===== src/rtl/fifo_read_ctrl.sv =====
// rtl/fifo_read_ctrl.sv - read-side controller for the 8-entry FIFO register bank
// Tracks occupancy from writer commits, pops the addressed entry, flags underflow.
module fifo_read_ctrl #(
  parameter int WIDTH = 32
) (
  input  logic             clk,
  input  logic             reset,
  input  logic             rd_en,
  input  logic             wr_push,
  input  logic [WIDTH-1:0] d_in0,
  input  logic [WIDTH-1:0] d_in1,
  input  logic [WIDTH-1:0] d_in2,
  input  logic [WIDTH-1:0] d_in3,
  input  logic [WIDTH-1:0] d_in4,
  input  logic [WIDTH-1:0] d_in5,
  input  logic [WIDTH-1:0] d_in6,
  input  logic [WIDTH-1:0] d_in7,
  output logic [WIDTH-1:0] d_out,
  output logic             rd_ack,
  output logic             rd_err,
  output logic             empty,
  output logic             full,
  output logic [3:0]       data_count,
  output logic [2:0]       rd_ptr
);

  typedef enum logic [1:0] {
    IDLE     = 2'd0,
    READ     = 2'd1,
    RD_ERROR = 2'd2
  } state_e;

  state_e           state_q, state_d;
  logic [WIDTH-1:0] d_out_q, d_out_d;
  logic [3:0]       count_q, count_d;
  logic [2:0]       rd_ptr_q, rd_ptr_d;
  logic [WIDTH-1:0] sel_data;
  logic             pop;

  always_comb begin
    sel_data = d_in0;
    case (rd_ptr_q)
      3'd0: sel_data = d_in0;
      3'd1: sel_data = d_in1;
      3'd2: sel_data = d_in2;
      3'd3: sel_data = d_in3;
      3'd4: sel_data = d_in4;
      3'd5: sel_data = d_in5;
      3'd6: sel_data = d_in6;
      3'd7: sel_data = d_in7;
      default: sel_data = d_in0;
    endcase
  end

  // A push on the same edge as an underflow is not yet visible, so pop only
  // looks at the registered count.
  always_comb begin
    pop      = rd_en && (count_q != 4'd0);
    state_d  = IDLE;
    d_out_d  = d_out_q;
    rd_ptr_d = rd_ptr_q;
    count_d  = count_q;
    if (rd_en) begin
      state_d = pop ? READ : RD_ERROR;
    end
    if (pop) begin
      d_out_d  = sel_data;
      rd_ptr_d = rd_ptr_q + 3'd1;
    end
    case ({wr_push, pop})
      2'b10:   count_d = (count_q == 4'd8) ? count_q : count_q + 4'd1;
      2'b01:   count_d = count_q - 4'd1;
      default: count_d = count_q;
    endcase
  end

  always_ff @(posedge clk or posedge reset) begin
    if (reset) begin
      state_q  <= IDLE;
      d_out_q  <= '0;
      count_q  <= 4'd0;
      rd_ptr_q <= 3'd0;
    end else begin
      state_q  <= state_d;
      d_out_q  <= d_out_d;
      count_q  <= count_d;
      rd_ptr_q <= rd_ptr_d;
    end
  end

  assign d_out      = d_out_q;
  assign rd_ack     = (state_q == READ);
  assign rd_err     = (state_q == RD_ERROR);
  assign empty      = (count_q == 4'd0);
  assign full       = (count_q == 4'd8);
  assign data_count = count_q;
  assign rd_ptr     = rd_ptr_q;

endmodule


===== config.mk =====
export PLATFORM = asap7
export DESIGN_NAME = fifo_read_ctrl
export DESIGN_NICKNAME = d
export VERILOG_FILES = /design/src/rtl/fifo_read_ctrl.sv
export SDC_FILE = /design/constraint.sdc
export NUM_CORES = 1
export LEC_CHECK = 0
export BUFFER_PORTS_ARGS = -buffer_cell BUFx2_ASAP7_75t_R
export CAP_MARGIN = 20
export CORE_AREA = 1 1 11.4 14.2
export CORNER = BC
export CTS_CLUSTER_DIAMETER = 40
export DETAILED_ROUTE_END_ITERATION = 10
export DIE_AREA = 0 0 12.4 15.2
export GPL_ROUTABILITY_DRIVEN = 0
export GPL_TIMING_DRIVEN = 1
export PLACE_DENSITY = 0.84
export SYNTH_ARGS = -nofsm -noshare
export SYNTH_HDL_FRONTEND = slang
export SYNTH_SLANG_ARGS = --single-unit

===== constraint.sdc =====
# times in ps, capacitances in fF
create_clock -name clk -period 255 [get_ports clk]
set_clock_uncertainty 5 [all_clocks]
set_input_delay 38.25 -clock clk [delete_from_list [all_inputs] [get_ports clk]]
set_output_delay 38.25 -clock clk [all_outputs]
set_load 2 [all_outputs]

==> out/qor.yml, run 1 <==
slowest_delay_ps: 62
outcome: "finished clean"
pre_cts_slack_ps: 23.39
die_y_um: 15.20
start_util_pct: 44.26
worst_slack_ps: 14.44
crit_required_ps: 212
ys_seq_area_share_pct: 26.13
cts-root-buf: "BUFx4"
hold_buffers: 0
synth_ff_type: "DFFASRHQNx1"
area_delta_synth_final_pct: 41.24
io_buffers: 302
nets: 1048
ys.warnings.count: 1
cts_resized: 0
slowest_stage: "DFFASRHQNx1"
hold_viol: 0
synth_area_um2: 59.47
total_power_mw: 2.650
drc: 0
die_x_um: 12.40
m2Wirelength_um: 676
grt_max_degree: 36
worst_path_dominant_cell_family: "buffers and inverters"
timing.rr.start: "data_count[1]"
ys_ff_latch: 41
final.setup.tns_ps: 0
grt_pass1_vias: 6559
worstSetupPathType: "register to output pin"
cts.path.max_buffers: 2
final_core_util_pct: 62.51
ioPinCount: 303
cp-endpoint: "rd_ptr[0]"
mostFrequentLayoutCell: "BUFx2"
vias: 6729
synth_compound_area_share_pct: 43.29
fin_cells: 884
rsz0062_at_grt: "no"
rows: 48
avgRoutedWirePerCell_um: 2.691
synthCells: 466
startpoint_type: "register"
drt_pre_antenna_iters: 4
synth_comb_area_leader: "compound AO/OA/AOI/OAI gates"
synthSimpleGateAreaFrac_pct: 17.21
path_buf_inv: 3
r2r_slack_ps: 21
postCtsSetupBuffers: 0
dpl.hpwl_um: 1876
worstPathMaxFanout: 35
critPathLaunch: "rd_ptr[0]"
fmax_mhz: 4157
drt-total-wl_um: 2379
clk_pin_slew_ps: 19
cts.sinks: 41
dieArea_um2: 188.5
cap_violations: 0
fin_crit_ps: 240.6
placed_cells: 876
via_per_inst: 7.612
avgSynthCellArea_um2: 0.1276
final_cell_mix: "303 x BUFx2, 67 x AO21x1, 65 x AND2x2, 52 x AO22x1"
antenna_left: 0
synth_xor_area_share_pct: 1.348
crit_chain: "INVx4, BUFx3, BUFx2"
wl_m3_um: 1081
endpoint_kind: "output pin"
htree_levels: 2
grt_overflow_total: 0
dpl_cell_area_um2: 82.95
p_leak_nw: 44.05
drt_iter0_drc: 204
synthAdderAreaFrac_pct: 0.3432
arrival_ps: 197
tightest_slew_ps: 129.7
coreArea_um2: 134.4
drive_above_1_share_pct: 58.25
synth_cell_types: 38
r2r_end: "data_count[2]"
clk_latency_ps: 43
n_antenna_cell: 0
slew_headroom_pct: 59.48
tritoncts: "done"
fin_area_um2: 84.00
drv_slew: 0
hold_class: "input port to register"
nFillCells: 753
cp_num_cells: 3
ys_async_sr_fraction_pct: 100.0
worst_hold_slack_ps: 15.35
cts_made_buffers: 5
wl_m4_um: 396
setup_viol_count_final: 0
power_density_nw_per_um2: 31550
grt_usage_pct: 14.79
irDropWorstVdd_mv: 9.888
reg2reg_depth: 8
period_share_pct: 94.34
grt_pass1_wl_um: 3467
## worst min path at each step
stage               from    endpoint  slack (ps)  cells after the start
2_1_floorplan  d_out[17]   d_out[17]          32                      1
4_1_cts            rd_en  state_q[1]          14                      2
5_1_grt            rd_en  state_q[1]          14                      2
3_5_place_dp   d_out[17]   d_out[17]          34                      1
3_3_place_gp    d_out[9]    d_out[9]          33                      1
6_report           rd_en  state_q[1]          15                      2
## report_power, final
group	total, mW	internal [mW]	switching (mW)
logic	1.97	0.990	0.980
clock network	0.186	0.105	0.0812
registers	0.495	0.435	0.0601
## state kept, by name, indices dropped and copies added (netlist names)
| register | flops |
|---|---|
| d_out | 32 |
| state_q | 2 |
| data_count | 4 |
| rd_ptr | 3 |
## cell usage after synthesis (8+ instances only)
| library cell | instances | area (µm²) |
|---|---|---|
| OR3x1 | 8 | 0.6998 |
| AO221x1 | 14 | 2.041 |
| OA21x2 | 20 | 2.041 |
| AO22x1 | 52 | 6.823 |
| AND2x2 | 65 | 5.686 |
| AO21x1 | 67 | 5.861 |
| DFFASRHQNx1 | 41 | 15.54 |
| BUFx2 | 18 | 1.312 |
| OA22x2 | 13 | 1.895 |
| AO222x2 | 18 | 3.149 |
| BUFx3 | 12 | 1.050 |
| AND3x1 | 11 | 0.9623 |
| INVx1 | 41 | 1.793 |
| AO32x1 | 22 | 2.566 |
## layout make-up
type                    instances  area [µm²]  area share, %
multi-input cells             333       36.99          44.04
flip-flops and latches         41       15.54          18.50
well taps                      96       2.799          3.333
inverters                      46       2.202          2.621
clock buffers                   8       1.050          1.250
repair buffers                319       23.62          28.12
tie cells                      41       1.793          2.135
## per-layer routing
| layer | vias to the layer above | GRT usage (%) | part of all wire [%] |
|---|---|---|---|
| M1 | 2364 | - | - |
| M2 | 3372 | 30.27 | 28 |
| M3 | 801 | 29.67 | 45 |
| M4 | 192 | 5.230 | 17 |
| M5 | 0 | 7.235 | 9.4 |
| M6 | 0 | 0 | 0 |
| M7 | - | 0 | 0 |
## kinds of logic after synthesis
| group | Yosys count |
|---|---|
| other cells | 1 |
| simple gates | 111 |
| flops | 41 |
| buf+inv | 91 |
| compound gates | 216 |
| xor+xnor | 5 |
| fa+ha+maj | 1 |
Power figures use the tool's default switching activity.
==> run 2: changes to the inputs <==
--- a/config.mk
+++ b/config.mk
@@ -15,6 +15,7 @@
 export GPL_ROUTABILITY_DRIVEN = 0
 export GPL_TIMING_DRIVEN = 1
 export PLACE_DENSITY = 0.84
+export SETUP_SLACK_MARGIN = 40.0
 export SYNTH_ARGS = -nofsm -noshare
 export SYNTH_HDL_FRONTEND = slang
 export SYNTH_SLANG_ARGS = --single-unit
==> out/qor.yml, run 2 (synthesized netlist as in run 1, its figures left out) <==
fmax_mhz: 4566
mostFrequentLayoutCell: "BUFx2"
endpoint_kind: "register"
grt_pass1_vias: 6551
timing.rr.start: "data_count[0]"
rsz0062_at_grt: "yes"
irDropWorstVdd_mv: 10.23
ioPinCount: 303
final_cell_mix: "303 x BUFx2, 67 x AO21x1, 62 x AND2x2, 52 x AO22x1"
die_x_um: 12.40
cap_violations: 0
cp_num_cells: 8
arrival_ps: 245
pwr-share-clk_pct: 5.6
setup_viol_count_final: 0
drc: 0
cts_made_buffers: 5
dieArea_um2: 188.5
cpMostUsedCell: "AND3x4"
path_buf_inv: 0
via_per_inst: 7.610
pwr-share-comb_pct: 76.2
drv_slew: 0
power_frac_seq_pct: 18.2
regArea_um2: 15.54
cts-root-buf: "BUFx4"
drt_pre_antenna_iters: 4
grt_max_degree: 33
io_buffers: 302
clk_pin_slew_ps: 17
n_antenna_cell: 0
outcome: "finished clean"
avgRoutedWirePerCell_um: 2.706
period_share_pct: 85.89
reg2reg_depth: 8
crit_required_ps: 281
worst_path_dominant_cell_family: "simple AND/OR/NAND/NOR gates"
grt_overflow_total: 0
hold_viol: 0
cp-endpoint: "data_count[2]"
final.setup.tns_ps: 0
area_delta_synth_final_pct: 43.05
antenna_left: 0
drive_above_1_share_pct: 59.02
switching_power_mw: 1.142
die_y_um: 15.20
slowest_delay_ps: 47
nets: 1054
dpl_cell_area_um2: 82.89
worst_slack_ps: 35.99
internal-power_mw: 1.540
critPathLaunch: "data_count[0]"
cts.sinks: 41
drt_iter0_drc: 180
crit_chain: "AND3x4, NAND2x2, AND3x4, FAx1, AND3x1, AO21x1, AO221x1, XNOR2x2"
vias: 6765
power_density_nw_per_um2: 31520
start_util_pct: 44.26
final_core_util_pct: 63.31
dpl.hpwl_um: 1878
hold_class: "input port to asynchronous set/reset pin"
grt_usage_pct: 14.86
grt_pass1_wl_um: 3487
worstSetupPathType: "register to register"
r2r_end: "data_count[2]"
multiInputGateArea_um2: 37.70
largest_reg_flops: 32
swShare_pct: 42.58
drt-total-wl_um: 2406
coreArea_um2: 134.4
slowest_stage: "DFFASRHQNx1"
fin_crit_ps: 219.0
fin_area_um2: 85.07
startpoint_type: "register"
r2r_slack_ps: 36
clk_latency_ps: 43
p_leak_nw: 45.23
slew_headroom_pct: 64.00
htree_levels: 2
pre_cts_slack_ps: 26.68
tightest_slew_ps: 115.2
nFillCells: 745
cts.path.max_buffers: 2
rows: 48
worstPathMaxFanout: 3
tritoncts: "done"
## run 2: power groups by stage
stage	sequential [mW]	combinational, mW	clock [mW]
2_1_floorplan	0.494	1.66	0
3_3_place_gp	0.507	1.91	0
3_5_place_dp	0.510	1.93	0
4_1_cts	0.491	1.98	0.149
5_1_grt	0.493	2.11	0.155
6_report	0.489	2.04	0.149
## run 2: per-stage QoR
step           total power [mW]  std cells  hold WS [ps]
2_1_floorplan             2.152        506         32.23
3_3_place_gp              2.414        874         33.21
3_5_place_dp              2.439        874         33.92
4_1_cts                   2.624        887         15.65
5_1_grt                   2.754        889         17.01
6_report                  2.681        889         16.24
## run 2: worst min path at each step
stage                    from          to  slack (ps)
floorplan           d_out[17]   d_out[17]          32
global placement    d_out[17]   d_out[17]          33
detailed placement   d_out[9]    d_out[9]          34
CTS                     reset  state_q[0]          16
global route            rd_en  state_q[1]          17
finish                  reset  state_q[0]          16
## run 2: metal layers
metal,vias up,global-route usage (%),routed length (µm)
M7,-,0,0
M5,0,6.799,211
M2,3323,29.89,650
M6,0,0,0
M4,202,6.688,442
M3,863,29.55,1103
M1,2377,-,-
## run 2: cell type report
class                      instances  area share (%)
inverter                          46           2.639
clock buffer                       7          0.8912
multi-input combinational        335           44.32
tap                               96           3.290
timing repair buffer             323           28.48
tie                               41           2.108
sequential                        41           18.27
## run 2: worst reg2reg max path: cells and delay by family, from the launching register on
| family | cells | stage delay (ps) |
|---|---|---|
| AOI/OAI and AO/OA | 2 | 36 |
| xor gates and xnor gates | 1 | 21 |
| adders and majority gates | 1 | 20 |
| DFF | 1 | 47 |
| and+or+nand+nor | 4 | 78 |
## run 2: timing repair
| action | in CTS | in global routing |
|---|---|---|
| hold buffers | 0 | 0 |
| cloned | 1 | 1 |
| setup buffers | 5 | 1 |
| pin swaps | 3 | 2 |
| resized for setup | 3 | 9 |
| setup endpoints to repair | 34 | 31 |
==> run 3: changes to the inputs <==
--- a/config.mk
+++ b/config.mk
@@ -13,7 +13,6 @@
 export DETAILED_ROUTE_END_ITERATION = 10
 export DIE_AREA = 0 0 12.4 15.2
 export GPL_ROUTABILITY_DRIVEN = 0
-export GPL_TIMING_DRIVEN = 1
 export PLACE_DENSITY = 0.84
 export SETUP_SLACK_MARGIN = 40.0
 export SYNTH_ARGS = -nofsm -noshare
==> constraint.sdc (replaced) <==
# times in ps, capacitances in fF
create_clock -name clk -period 255 [get_ports clk]
set_clock_uncertainty 5 [all_clocks]
set_input_delay 12.75 -clock clk [delete_from_list [all_inputs] [get_ports clk]]
set_output_delay 12.75 -clock clk [all_outputs]
set_load 2 [all_outputs]
==> out/qor.yml, run 3 (synthesized netlist as in run 1, its figures left out) <==
outcome: "finished with violations"
failed_checks: "negative hold slack"
cts-root-buf: "BUFx4"
grt_max_degree: 42
io_buffers: 302
die_x_um: 12.40
grt_pass1_wl_um: 3454
clk_pin_slew_ps: 22
slowest_stage: "DFFASRHQNx1"
swShare_pct: 41.63
power_density_nw_per_um2: 31750
rows: 48
antenna_left: 0
drive_above_1_share_pct: 60.07
start_util_pct: 44.26
dieArea_um2: 188.5
drt_pre_antenna_iters: 4
worstSetupPathType: "register to register"
cts.sinks: 41
fin_crit_ps: 224.3
total_power_mw: 2.763
cts_made_buffers: 5
tritoncts: "done"
largest_reg_flops: 32
internal-power_mw: 1.613
clk_latency_ps: 45
arrival_ps: 253
period_share_pct: 87.95
fmax_mhz: 4459
placed_cells: 876
nets: 1079
pwr-share-comb_pct: 75.4
ioPinCount: 303
grt_overflow_total: 0
crit_required_ps: 284
final_cell_mix: "321 x BUFx2, 67 x AO21x1, 61 x AND2x2, 52 x AO22x1"
n_antenna_cell: 0
cpMostUsedCell: "AND3x1"
endpoint_kind: "register"
drt_iter0_drc: 175
final_core_util_pct: 64.77
tightest_slew_ps: 108.6
cts.path.max_buffers: 2
irDropWorstVdd_mv: 12.01
fin_cells: 915
drc: 0
slew_headroom_pct: 66.05
rsz0062_at_grt: "yes"
via_per_inst: 7.377
setup_viol_count_final: 0
hold_class: "input port to asynchronous set/reset pin"
dpl.hpwl_um: 1889
worstPathMaxFanout: 4
nFillCells: 709
final.setup.tns_ps: 0
vias: 6750
worst_hold_slack_ps: -1.628
drv_slew: 0
slowest_delay_ps: 47
grt_usage_pct: 14.80
cap_violations: 0
mostFrequentLayoutCell: "BUFx2"
coreArea_um2: 134.4
area_delta_synth_final_pct: 46.33
worst_path_dominant_cell_family: "simple AND/OR/NAND/NOR gates"
avgRoutedWirePerCell_um: 2.646
p_leak_nw: 46.55
crit_chain: "AND3x4, NAND2x2, AND3x1, FAx1, AND3x1, AO21x1, AO221x1, XNOR2x2"
htree_levels: 2
startpoint_type: "register"
switching_power_mw: 1.150
drt-total-wl_um: 2421
path_buf_inv: 0
pwr-share-clk_pct: 7.0
power_frac_seq_pct: 17.7
die_y_um: 15.20
grt_pass1_vias: 6625
hold_viol: 2
## run 3: changes by cell type in the layout (fill, tap and decap cells not counted)
cell,previous run,this run
AND2x2,62,61
AND2x4,7,6
AND3x1,9,11
AND3x2,1,0
AND3x4,2,1
BUFx12,0,1
BUFx2,303,321
BUFx3,13,24
BUFx4f,3,0
BUFx8,1,2
INVx3,1,2
INVx4,2,1
## run 3: worst paths after layout
| kind | start | endpoint | slack, ps | cells past startpoint |
|---|---|---|---|---|
| hold reg to reg | d_out[9] | d_out[9] | 34 | 1 |
| max in group asynchronous | reset | d_out[13] | 212 | 4 |
| setup reg to reg | data_count[2] | data_count[2] | 31 | 8 |
| setup / recovery | data_count[2] | data_count[2] | 31 | 8 |
| min in group clk | rd_en | state_q[1] | 0.1 | 3 |
| hold / removal | reset | data_count[0] | -2 | 4 |
## run 3: power by group through the flow
| stage | logic, mW | clock network [mW] | registers [mW] |
|---|---|---|---|
| floorplan | 1.66 | 0 | 0.494 |
| global placement | 1.92 | 0 | 0.507 |
| detailed placement | 1.94 | 0 | 0.510 |
| CTS | 2.01 | 0.192 | 0.492 |
| global route | 2.14 | 0.199 | 0.494 |
| finish | 2.08 | 0.192 | 0.488 |
## run 3: stage by stage
step                      instance area [µm²]  setup slack [ps]
final                                   87.03             30.73
after global routing                    87.03             28.05
after CTS                               86.15             30.96
after detailed placement                83.00             24.90
after global placement                  83.00             31.78
after floorplan                         61.28             21.02
## run 3: layout make-up
cell class | count | area, µm² | area share [%]
repair buffers | 350 | 26.23 | 30.14
multi-input cells | 333 | 37.34 | 42.91
tie cells | 41 | 1.793 | 2.061
clock buffers | 8 | 1.094 | 1.256
well taps | 96 | 2.799 | 3.217
flip-flops and latches | 41 | 15.54 | 17.86
inverters | 46 | 2.231 | 2.563
## run 3: worst register-to-register path: cells and delay by family (launching register included)
| family | cells | stage delay, ps |
|---|---|---|
| simple gates | 4 | 80 |
| flops | 1 | 47 |
| xor+xnor | 1 | 21 |
| fa+ha+maj | 1 | 24 |
| compound gates | 2 | 37 |
## run 3: repair_timing
action	in CTS	in global routing
hold buffers	19	0
setup endpoints to repair	31	27
cloned	0	0
setup buffers	5	7
pin swaps	2	2
resized for setup	5	5
hold endpoints to repair	46	0
## run 3: per-layer routing
layer	up-vias	wire, µm	GRT usage [%]
M5	0	212	6.625
M3	757	1129	30.41
M7	-	0	0
M2	3377	690	29.51
M1	2426	-	-
M4	190	389	5.809
M6	0	0	0
